$ cat config.mk
export PLATFORM = ihp-sg13g2
export DESIGN_NAME = pixel_plot_sink
export DESIGN_NICKNAME = d
export VERILOG_FILES = /design/src/rtl/pixel_plot_sink.sv
export SDC_FILE = /design/constraint.sdc
export NUM_CORES = 1
export LEC_CHECK = 0
export BUFFER_PORTS_ARGS = -buffer_cell sg13g2_buf_1
export CAP_MARGIN = 0
export CELL_PAD_IN_SITES_DETAIL_PLACEMENT = 0
export CELL_PAD_IN_SITES_GLOBAL_PLACEMENT = 1
export CORE_MARGIN = 17
export CORE_UTILIZATION = 45
export CTS_CLUSTER_SIZE = 6
export DETAILED_ROUTE_END_ITERATION = 7
export PLACE_DENSITY = 0.72
export SYNTH_ARGS = -nofsm -noshare
export SYNTH_HDL_FRONTEND = slang
export SYNTH_SLANG_ARGS = --single-unit
$ cat constraint.sdc
create_clock -name clock -period 1.8 [get_ports clock]
set_input_delay 0.27 -clock clock [delete_from_list [all_inputs] [get_ports clock]]
set_output_delay 0.27 -clock clock [all_outputs]
set_load 0.01 [all_outputs]
$ cat src/rtl/pixel_plot_sink.sv
// Plot-request sink: queues (x, y, colour) requests, converts them to linear framebuffer
// addresses and drives a grant-handshaked write port; also runs full-screen clear sweeps.
// Optional statistics counters are built when PLOT_SINK_STATS_EN is defined.
module pixel_plot_sink #(
  parameter int DEPTH = 8,
  parameter int H_RES = 320,
  parameter int V_RES = 240
) (
  input  logic        clock,
  input  logic        resetn,
  input  logic        plot_valid,
  output logic        plot_ready,
  input  logic [8:0]  plot_x,
  input  logic [7:0]  plot_y,
  input  logic [2:0]  plot_colour,
  input  logic        clear_req,
  input  logic [2:0]  clear_colour,
  output logic        fb_we,
  input  logic        fb_grant,
  output logic [16:0] fb_addr,
  output logic [2:0]  fb_data,
  output logic        idle,
  output logic [15:0] drop_count,
  output logic [15:0] write_count
);

  localparam int PW = (DEPTH > 1) ? $clog2(DEPTH) : 1;
  localparam int CW = $clog2(DEPTH + 1);
  localparam logic [16:0] LAST_ADDR = 17'(H_RES * V_RES - 1);

  typedef enum logic {RUN, CLEAR} state_e;

  state_e          state_q, state_d;
  logic [CW-1:0]   occ_q, occ_d;
  logic [CW-1:0]   fifo_cnt_q, fifo_cnt_d;
  logic [PW-1:0]   wr_ptr_q, wr_ptr_d;
  logic [PW-1:0]   rd_ptr_q, rd_ptr_d;
  logic [19:0]     mem_q [DEPTH];
  logic            a_valid_q, a_valid_d;
  logic [19:0]     a_entry_q, a_entry_d;
  logic            we_q, we_d;
  logic [16:0]     addr_q, addr_d;
  logic [2:0]      data_q, data_d;
  logic            clr_pend_q, clr_pend_d;
  logic [2:0]      clr_col_q, clr_col_d;

  logic            in_range;
  logic [16:0]     plot_addr;
  logic            accept;
  logic            push_a;
  logic            wr_done;
  logic            run_done;
  logic            fifo_push;
  logic            fifo_pop;
  logic            clear_start;

  // occ_q counts every accepted in-range pixel not yet written: address stage,
  // FIFO and output register together, so plot_ready drops once DEPTH are in flight.
  assign in_range    = ({1'b0, plot_x} < 10'(H_RES)) && ({1'b0, plot_y} < 9'(V_RES));
  assign plot_addr   = 17'(plot_y) * 17'(H_RES) + 17'(plot_x);
  assign plot_ready  = resetn && (state_q == RUN) && !clr_pend_q && (occ_q != CW'(DEPTH));
  assign accept      = plot_valid && plot_ready;
  assign push_a      = accept && in_range;
  assign wr_done     = we_q && fb_grant;
  assign run_done    = wr_done && (state_q == RUN);
  assign fifo_push   = a_valid_q;
  assign fifo_pop    = (state_q == RUN) && (fifo_cnt_q != '0) && (!we_q || fb_grant);
  assign clear_start = (state_q == RUN) && clr_pend_q && (occ_q == '0);

  always_comb begin
    state_d    = state_q;
    occ_d      = occ_q + CW'(push_a) - CW'(run_done);
    fifo_cnt_d = fifo_cnt_q + CW'(fifo_push) - CW'(fifo_pop);
    wr_ptr_d   = wr_ptr_q + PW'(fifo_push);
    rd_ptr_d   = rd_ptr_q + PW'(fifo_pop);
    a_valid_d  = push_a;
    a_entry_d  = push_a ? {plot_addr, plot_colour} : a_entry_q;
    clr_pend_d = clr_pend_q;
    clr_col_d  = clr_col_q;
    we_d       = we_q;
    addr_d     = addr_q;
    data_d     = data_q;

    case (state_q)
      RUN: begin
        if (clear_req && !clr_pend_q) begin
          clr_pend_d = 1'b1;
          clr_col_d  = clear_colour;
        end
        if (fifo_pop) begin
          we_d             = 1'b1;
          {addr_d, data_d} = mem_q[rd_ptr_q];
        end else if (wr_done) begin
          we_d = 1'b0;
        end
        if (clear_start) begin
          state_d    = CLEAR;
          clr_pend_d = 1'b0;
          we_d       = 1'b1;
          addr_d     = '0;
          data_d     = clr_col_q;
        end
      end
      CLEAR: begin
        if (wr_done) begin
          if (addr_q == LAST_ADDR) begin
            we_d    = 1'b0;
            state_d = RUN;
          end else begin
            addr_d = addr_q + 17'd1;
          end
        end
      end
      default: state_d = RUN;
    endcase
  end

  always_ff @(posedge clock) begin
    if (!resetn) begin
      state_q    <= RUN;
      occ_q      <= '0;
      fifo_cnt_q <= '0;
      wr_ptr_q   <= '0;
      rd_ptr_q   <= '0;
      a_valid_q  <= 1'b0;
      a_entry_q  <= '0;
      we_q       <= 1'b0;
      addr_q     <= '0;
      data_q     <= '0;
      clr_pend_q <= 1'b0;
      clr_col_q  <= '0;
    end else begin
      state_q    <= state_d;
      occ_q      <= occ_d;
      fifo_cnt_q <= fifo_cnt_d;
      wr_ptr_q   <= wr_ptr_d;
      rd_ptr_q   <= rd_ptr_d;
      a_valid_q  <= a_valid_d;
      a_entry_q  <= a_entry_d;
      we_q       <= we_d;
      addr_q     <= addr_d;
      data_q     <= data_d;
      clr_pend_q <= clr_pend_d;
      clr_col_q  <= clr_col_d;
    end
  end

  always_ff @(posedge clock) begin
    if (resetn && fifo_push) begin
      mem_q[wr_ptr_q] <= a_entry_q;
    end
  end

  assign fb_we   = we_q;
  assign fb_addr = addr_q;
  assign fb_data = data_q;
  assign idle    = (occ_q == '0) && (state_q == RUN) && !clr_pend_q;

`ifdef PLOT_SINK_STATS_EN
  logic        drop;
  logic [15:0] drop_q;
  logic [15:0] wcnt_q;

  assign drop = accept && !in_range;

  always_ff @(posedge clock) begin
    if (!resetn) begin
      drop_q <= '0;
      wcnt_q <= '0;
    end else begin
      if (drop && (drop_q != '1)) drop_q <= drop_q + 16'd1;
      if (wr_done && (wcnt_q != '1)) wcnt_q <= wcnt_q + 16'd1;
    end
  end

  assign drop_count  = drop_q;
  assign write_count = wcnt_q;
`else
  assign drop_count  = '0;
  assign write_count = '0;
`endif

endmodule

==> results.json, run 1 <==
{
  "placementRows": 56,
  "p_leak_nw": 1410,
  "grt_pass1_vias": 8158,
  "placed_area_um2": 22900,
  "tap_cells": 0,
  "drtIter0Drc": 311,
  "max-vdd-ir-drop_mv": 15.2,
  "yosysWarningCount": 1,
  "r2r_slack_ns": 0.21,
  "diodes": 0,
  "gp_congestion": 0.499,
  "metal3_length_um": 17500,
  "multi_input_area_um2": 8670,
  "finalSetupTns_ns": 0,
  "area_growth_pct": 21.2,
  "viasPerCell": 5.59,
  "finalSetupViolations": 0,
  "cts.sinks": 221,
  "cp.required_ns": 1.98,
  "antenna_left": 0,
  "h-tree-depth": 3,
  "metal2Wirelength_um": 18400,
  "clock_path_buffers": 3,
  "tightest_slew_ns": 0.463,
  "seq_area_um2": 10800,
  "p_per_area_nw_per_um2": 582,
  "track_usage_pct": 7.81,
  "fin_area_um2": 25000,
  "synth.yosys.seq_area_share_pct": 52.6,
  "die_h_um": 248,
  "cpPeakStageDelay_ns": 0.24,
  "final.fill_count": 2391,
  "grt_first_pass_wirelength_um": 56300,
  "syn-cell-area_um2": 20600,
  "wirelength_um": 36200,
  "outcome": "complete, no violations",
  "drc": 0,
  "cp_slowest_cell": "nand4_1",
  "path_cells": "nand4_1, nor4_2, nand3_1, a21o_1, buf_2, o21ai_1, a22oi_1, nor2_1",
  "dp_hpwl_um": 26900,
  "drtPass1Iterations": 4,
  "worstHoldPathType": "in -> reg",
  "avgRoutedWirePerCell_um": 27.0,
  "hold_violations": 0,
  "cts_tree": "done",
  "antenna_found_initial": 0,
  "crit_buf_inv": 1,
  "crit_family": "simple AND/OR/NAND/NOR gates",
  "core_area_um2": 45200,
  "synth_ff_type": "dfrbpq_1",
  "grt_max_degree": 9,
  "dp.cells": 1292,
  "slew_violations": 0,
  "yosysUniqueCellTypes": 35,
  "worst_clock_skew_ns": 0.00606,
  "startpoint_type": "register",
  "root_buffer": "buf_8",
  "layout.nets": 1368,
  "die-area_um2": 61500,
  "finalCriticalPeriod_ns": 1.59,
  "cts_made_buffers": 46,
  "synth-seq-cells": 221,
  "finalPower_w": 0.0145,
  "start_util_pct": 45.6,
  "path_class": "reg -> reg",
  "grt_overflow_total": 0,
  "final_cells": 1342,
  "rsz0062_at_grt": "false",
  "drive_gt1_share_pct": 7.08,
  "max_freq_ghz": 0.630,
  "avgSynthCellArea_um2": 20.9,
  "fanout_violations": 0,
  "insertion_delay_ns": 0.30,
  "dr_wl_metal4_um": 287,
  "arrival_ns": 1.76,
  "max_cap_viol_count": 0,
  "slew_headroom_pct": 81.5,
  "numPortBuffers": 50,
  "finalCritPeriodShare_pct": 88.1,
  "critPathMaxFanout": 7,
  "cts_setup_buffers": 0,
  "clk_pin_slew_ns": 0.02,
  "ios": 83,
  "num_vias": 7506,
  "die_x_um": 248,
  "critPathCaptureType": "register",
  "postCtsHoldBufs": 0,
  "synth_cells": 986,
  "ctsResizeCount": 0,
  "holdWs_ns": 0.141
}
[flip-flops by register name, indices dropped and copies added (netlist names)]
| signal | flops |
|---|---|
| clr_pend_q | 1 |
| state_q | 1 |
| a_valid_q | 1 |
| clr_col_q | 3 |
| fb_we | 1 |
| wr_ptr_q | 3 |
| rd_ptr_q | 3 |
| occ_q | 4 |
| fb_addr | 17 |
| fb_data | 3 |
| mem_q | 160 |
| fifo_cnt_q | 4 |
| a_entry_q | 20 |
[placed cells by master (no fill, tap or decap), drive strengths merged]
| cell type | instances |
|---|---|
| buf | 230 |
| dfrbpq | 221 |
| tiehi | 221 |
| mux2 | 187 |
| nand2 | 57 |
| nor2 | 53 |
| o21ai | 52 |
| a21oi | 47 |
| mux4 | 40 |
| tielo | 32 |
| nand2b | 26 |
| xnor2 | 21 |
| nand3 | 20 |
| and2 | 19 |
| a22oi | 18 |
| inv | 17 |
| nor3 | 13 |
| nor2b | 12 |
| xor2 | 10 |
| nand4 | 8 |
| a21o | 8 |
| nor4 | 8 |
| or2 | 6 |
| and3 | 4 |
| nand3b | 3 |
| or3 | 3 |
| a221oi | 3 |
| and4 | 3 |
[cell families after synthesis]
logic type	Yosys count	synth area share [%]
AND/OR/NAND/NOR	235	9.84
multiplexers	227	23.9
flip-flops	221	52.6
buffers and inverters	142	5.30
AO/OA/AOI/OAI	128	6.17
XOR/XNOR	31	2.18
other	2	0.0705
[worst reg2reg max path, stage by stage (launching register included)]
cell	delay (ns)
dfrbpq_1	0.18
nand4_1	0.24
nor4_2	0.20
nand3_1	0.23
a21o_1	0.24
buf_2	0.15
o21ai_1	0.06
a22oi_1	0.09
nor2_1	0.06
[metrics by stage]
step / setup WS (ns) / util [%]
after CTS: 0.197 / 55.2
after global routing: 0.0589 / 55.2
final: 0.214 / 55.2
after global placement: 0.144 / 50.7
after floorplan: 0.266 / -
after detailed placement: 0.0938 / 50.7
[path summary, 6_finish.rpt]
| check | startpoint | to | depth (start not counted) |
|---|---|---|---|
| max | fb_addr[2] | fb_addr[13] | 8 |
| min | plot_colour[1] | a_entry_q[1] | 3 |
| max reg2reg | fb_addr[2] | fb_addr[13] | 8 |
| min reg2reg | mem_q[7][12] | mem_q[7][12] | 2 |
[power breakdown]
| part | switching [W] | internal (W) | total (W) |
|---|---|---|---|
| logic | 0.00111 | 0.00101 | 0.00211 |
| registers | 0.000161 | 0.00706 | 0.00722 |
| clock network | 0.00162 | 0.00358 | 0.00520 |
[synth_stat cells (2+ instances only)]
cell type | count | area (um^2)
a221oi_1 | 3 | 43.5
inv_1 | 15 | 81.6
buf_8 | 2 | 47.2
nor2b_1 | 12 | 109
a21oi_2 | 6 | 87.1
dfrbpq_1 | 221 | 10800
nand4_1 | 8 | 87.1
nor4_1 | 7 | 76.2
buf_2 | 7 | 63.5
buf_4 | 6 | 87.1
xnor2_1 | 21 | 305
nor3_1 | 13 | 118
o21ai_1 | 52 | 472
or3_1 | 3 | 38.1
nand3b_1 | 3 | 38.1
mux4_1 | 40 | 1520
nand3_1 | 20 | 181
mux2_1 | 187 | 3390
a21o_1 | 8 | 102
xor2_1 | 10 | 145
and4_1 | 3 | 43.5
nand2_1 | 57 | 414
a22oi_1 | 18 | 195
buf_1 | 111 | 806
and3_1 | 4 | 50.8
and2_1 | 19 | 172
nand2b_1 | 26 | 236
a21oi_1 | 41 | 372
or2_1 | 5 | 45.4
nor2_1 | 53 | 385
[per-layer routing]
metal / share of wire (%) / GRT usage [%]
Metal3: 48 / 13.6
Metal2: 51 / 18.0
Metal5: 0 / 0
Metal4: 0.79 / 0
[final cells by class]
class                      instances  area share [%]
sequential                       221            43.4
multi-input combinational        621            34.7
clock buffer                      49            8.12
tie                              253            7.35
timing repair buffer             181            6.09
inverter                          16           0.356
clock inverter                     1          0.0218
No activity file was read; power rests on OpenSTA's default activity.
==> inputs of run 2 (changes only) <==
CELL_PAD_IN_SITES_DETAIL_PLACEMENT = 1   (was 0)
CELL_PAD_IN_SITES_GLOBAL_PLACEMENT = 2   (was 1)
CORE_UTILIZATION = 44   (was 45)
PLACE_DENSITY = 0.81   (was 0.72)
==> run 2 against run 1 <==
  * Utilization is 0.65 points lower
  * Die area is 2.0% higher
  * Critical path type is now in -> reg
  * Clock skew is 0.0028 ns higher
==> results.json, run 2 (synthesis gave the netlist of run 1 again) <==
{
  "wirelength_um": 38200,
  "drive_gt1_share_pct": 7.16,
  "top_register": "mem_q",
  "p_leak_nw": 1330,
  "arrival_ns": 1.73,
  "path_class": "in -> reg",
  "p_per_area_nw_per_um2": 581,
  "max-vdd-ir-drop_mv": 26.4,
  "slew_violations": 0,
  "path_cells": "buf_1, buf_2, nand4_1, nand3_1, nor3_1, buf_1, and3_1, a22oi_1, xnor2_1, nor2_1",
  "crit_path_frequent_cell": "buf_1",
  "worstReg2RegStart": "clr_pend_q",
  "ios": 83,
  "clock_path_buffers": 3,
  "dp.cells": 1290,
  "layout_common_cells": "dfrbpq_1, tiehi, mux2_1, buf_1, nand2_1",
  "area_growth_pct": 21.1,
  "start_util_pct": 45.1,
  "worstHoldPathType": "in -> reg",
  "tightest_slew_ns": 0.473,
  "grt_overflow_total": 0,
  "num_vias": 7561,
  "final_cells": 1340,
  "tap_cells": 0,
  "postCtsHoldBufs": 0,
  "drtPass1Iterations": 4,
  "cpPeakStageDelay_ns": 0.31,
  "die_x_um": 250,
  "die_h_um": 250,
  "rsz0062_at_grt": "false",
  "max_cap_viol_count": 0,
  "cp.required_ns": 1.98,
  "holdCritStartpoint": "plot_x[5]",
  "core_area_um2": 45700,
  "ctsResizeCount": 0,
  "root_buffer": "buf_8",
  "placementRows": 56,
  "crit_family": "simple AND/OR/NAND/NOR gates",
  "cts_tree": "done",
  "clk_pin_slew_ns": 0.02,
  "layout.nets": 1366,
  "dp_hpwl_um": 28700,
  "grt_first_pass_wirelength_um": 59700,
  "cp_slowest_cell": "nor3_1",
  "finalSetupViolations": 0,
  "worst_clock_skew_ns": 0.00888,
  "finalCritPeriodShare_pct": 85.8,
  "startpoint_type": "input pin",
  "cts_made_buffers": 46,
  "fanout_violations": 0,
  "cts_setup_buffers": 0,
  "outcome": "complete, no violations",
  "gp_congestion": 0.489,
  "max_freq_ghz": 0.648,
  "finalPower_w": 0.0145,
  "drtIter0Drc": 301,
  "drc": 0,
  "antenna_found_initial": 0,
  "slew_headroom_pct": 81.2,
  "critPathMaxFanout": 8,
  "hold_violations": 0,
  "numPortBuffers": 50,
  "track_usage_pct": 8.13,
  "antenna_left": 0,
  "grt_pass1_vias": 8414,
  "cts.sinks": 221,
  "final.fill_count": 2852,
  "grt_max_degree": 9,
  "finalCriticalPeriod_ns": 1.54,
  "avgRoutedWirePerCell_um": 28.5,
  "h-tree-depth": 3,
  "crit_buf_inv": 3,
  "diodes": 0,
  "critPathCaptureType": "register",
  "finalSetupTns_ns": 0,
  "viasPerCell": 5.64,
  "insertion_delay_ns": 0.30,
  "largest_reg_flops": 160,
  "crit_start": "plot_y[5]",
  "die-area_um2": 62700
}
==> run 2: path summary, 6_finish.rpt <==
check,slack [ns],cells past startpoint,to
hold reg to reg,0.30,2,clr_col_q[2]
setup reg to reg,0.28,9,occ_q[3]
setup / recovery,0.26,10,occ_q[3]
hold / removal,0.14,3,a_entry_q[8]
==> run 2: area by class of cell <==
cell class                      count  area [um^2]  share of cell area [%]
Sequential cell                   221        10800                    43.4
Inverter                           16         88.9                   0.356
Timing Repair Buffer              179         1500                    6.03
Clock inverter                      1         5.44                  0.0218
Clock buffer                       49         2030                    8.12
Tie cell                          253         1840                    7.36
Multi-Input combinational cell    621         8670                    34.7
==> run 2: power by group <==
group / total (W) / switching [W] / internal, W
registers: 0.00723 / 0.000177 / 0.00706
clock network: 0.00520 / 0.00162 / 0.00358
logic: 0.00206 / 0.00110 / 0.000960
total: 0.0145 / 0.00290 / 0.0116
==> run 2: worst min-delay path, cell delays in order <==
cell and delay [ns]:
buf_1 0.05, nand2_1 0.03, a21oi_1 0.05
==> run 2: per-stage QoR <==
step	utilization [%]	setup slack [ns]	hold WS [ns]	area (um^2)
5_1_grt	54.6	0.0858	0.107	25000
3_3_place_gp	50.1	-0.105	0.279	22900
4_1_cts	54.6	0.209	0.101	25000
6_report	54.6	0.256	0.136	25000
2_1_floorplan	-	0.266	0.262	22400
3_5_place_dp	50.1	-0.110	0.295	22900
==> run 2: metal layers <==
| layer | GRT usage, % | vias up | wire length (um) |
|---|---|---|---|
| Metal5 | 0 | - | 0 |
| Metal4 | 0 | 0 | 194 |
| Metal3 | 13.4 | 50 | 17500 |
| Metal2 | 19.7 | 3391 | 20500 |
| Metal1 | - | 4120 | - |
==> inputs of run 3 (changes only) <==
CORE_UTILIZATION = 45   (was 44)
PLACE_DENSITY = 0.82   (was 0.81)
clock period = 1.9 ns   (was 1.8 ns; I/O delays follow)
==> run 3 against run 2 <==
  * Via count rose by 1.6%
  * Combinational power fell by 6%
  * Utilization rose by 0.52 points
  * Critical path type is now reg -> reg
  * Register-to-register slack got worse by 0.06 ns
==> results.json, run 3 (synthesis gave the netlist of run 1 again) <==
{
  "finalSetupTns_ns": 0,
  "gr-usage-metal4_pct": 0.0424,
  "metal3_length_um": 17400,
  "placementRows": 56,
  "numPortBuffers": 50,
  "cts_made_buffers": 46,
  "die_h_um": 248,
  "worst_slack_ns": 0.218,
  "worstHoldPathType": "in -> reg",
  "drive_gt1_share_pct": 6.68,
  "clock_path_buffers": 3,
  "finalCriticalPeriod_ns": 1.68,
  "slew_headroom_pct": 82.3,
  "grt_first_pass_wirelength_um": 59500,
  "tap_cells": 0,
  "die-area_um2": 61500,
  "core_area_um2": 45200,
  "layout_common_cells": "dfrbpq_1, tiehi, mux2_1, buf_1, nand2_1",
  "diodes": 0,
  "dp_hpwl_um": 29200,
  "clk_pin_slew_ns": 0.02,
  "insertion_delay_ns": 0.30,
  "p_per_area_nw_per_um2": 551,
  "max_cap_viol_count": 0,
  "wirelength_um": 38200,
  "outcome": "complete, no violations",
  "startpoint_type": "register",
  "num_vias": 7681,
  "critPathCaptureType": "register",
  "root_buffer": "buf_8",
  "cp.required_ns": 2.07,
  "cts.sinks": 221,
  "hold_violations": 0,
  "gp_congestion": 0.503,
  "cts_tree": "done",
  "slew_violations": 0,
  "layout.nets": 1358,
  "h-tree-depth": 3,
  "tightest_slew_ns": 0.444,
  "antenna_left": 0,
  "area_growth_pct": 20.9,
  "cts_setup_buffers": 0,
  "grtUsagemetal2_pct": 20.2,
  "grt_overflow_total": 0,
  "metal2Wirelength_um": 20500,
  "worst_clock_skew_ns": 0.00517,
  "max_freq_ghz": 0.595,
  "top_usage_layer": "Metal2",
  "placed_area_um2": 22900,
  "rsz0062_at_grt": "false",
  "postCtsHoldBufs": 0,
  "ios": 83,
  "path_class": "reg -> reg",
  "cpPeakStageDelay_ns": 0.31,
  "grt_max_degree": 9,
  "die_x_um": 248,
  "track_usage_pct": 8.25,
  "final.fill_count": 2761,
  "final_cells": 1332,
  "finalSetupViolations": 0,
  "cp_slowest_cell": "nor4_1",
  "pre_cts_ws_ns": 0.0718,
  "fin_area_um2": 24900,
  "p_leak_nw": 1310,
  "grt_util_metal3_pct": 13.4,
  "top_register": "mem_q",
  "path_cells": "nand2b_1, nor4_1, nand3_1, a21o_1, buf_1, o21ai_1, a22oi_1, nor2_1",
  "arrival_ns": 1.86,
  "critPathMaxFanout": 8,
  "grt_pass1_vias": 8561,
  "largest_reg_flops": 160,
  "antenna_found_initial": 0,
  "finalCritPeriodShare_pct": 88.5,
  "drtIter0Drc": 306,
  "fanout_violations": 0,
  "viasPerCell": 5.77,
  "start_util_pct": 45.6,
  "avgRoutedWirePerCell_um": 28.7,
  "drc": 0,
  "max-vdd-ir-drop_mv": 5.67,
  "ctsResizeCount": 0,
  "dr_wl_metal4_um": 239,
  "drtPass1Iterations": 4,
  "dp.cells": 1282
}
==> run 3: cell count changes in the layout (fill, tap and decap cells not counted), sizes merged <==
cell,previous run,this run
buf,228,220
==> run 3: report_power, final <==
part	internal, W	switching (W)	total [W]
clock network	0.00339	0.00154	0.00493
registers	0.00669	0.000162	0.00685
logic	0.000897	0.00104	0.00194
total	0.0110	0.00274	0.0137
==> run 3: critical path: cells and delay by family (launching register included) <==
family	cells	cell delay [ns]
DFF	1	0.26
buffers and inverters	1	0.14
AOI/OAI and AO/OA	3	0.40
and+or+nand+nor	4	0.76
==> run 3: metrics by stage <==
stage                     utilization, %  hold WS [ns]  power [W]
after floorplan                        -         0.262    0.00837
after global placement              50.6         0.285    0.00882
after detailed placement            50.6         0.290    0.00884
after CTS                           55.1         0.127     0.0138
after global routing                55.1         0.116     0.0142
final                               55.1         0.152     0.0137
==> run 3: path summary, 6_finish.rpt <==
path | start | end | depth (start not counted) | slack [ns]
max | fb_addr[13] | fb_addr[7] | 8 | 0.22
min | plot_x[2] | a_entry_q[5] | 3 | 0.15
max reg2reg | fb_addr[13] | fb_addr[7] | 8 | 0.22
min reg2reg | clr_col_q[2] | clr_col_q[2] | 2 | 0.30
==> run 3: routing by layer <==
metal   vias to the layer above  share of wire [%]
Metal3                       42                 46
Metal4                        0               0.63
Metal5                        -                  0
Metal1                     4093                  -
Metal2                     3546                 54
==> run 3: final cells by class <==
type / instances / area, um^2 / share of cell area (%)
tie cells: 253 / 1840 / 7.37
clock buffers: 49 / 2030 / 8.14
clock inverters: 1 / 5.44 / 0.0219
inverters: 16 / 88.9 / 0.357
flip-flops and latches: 221 / 10800 / 43.5
repair buffers: 171 / 1460 / 5.86
multi-input cells: 621 / 8670 / 34.8
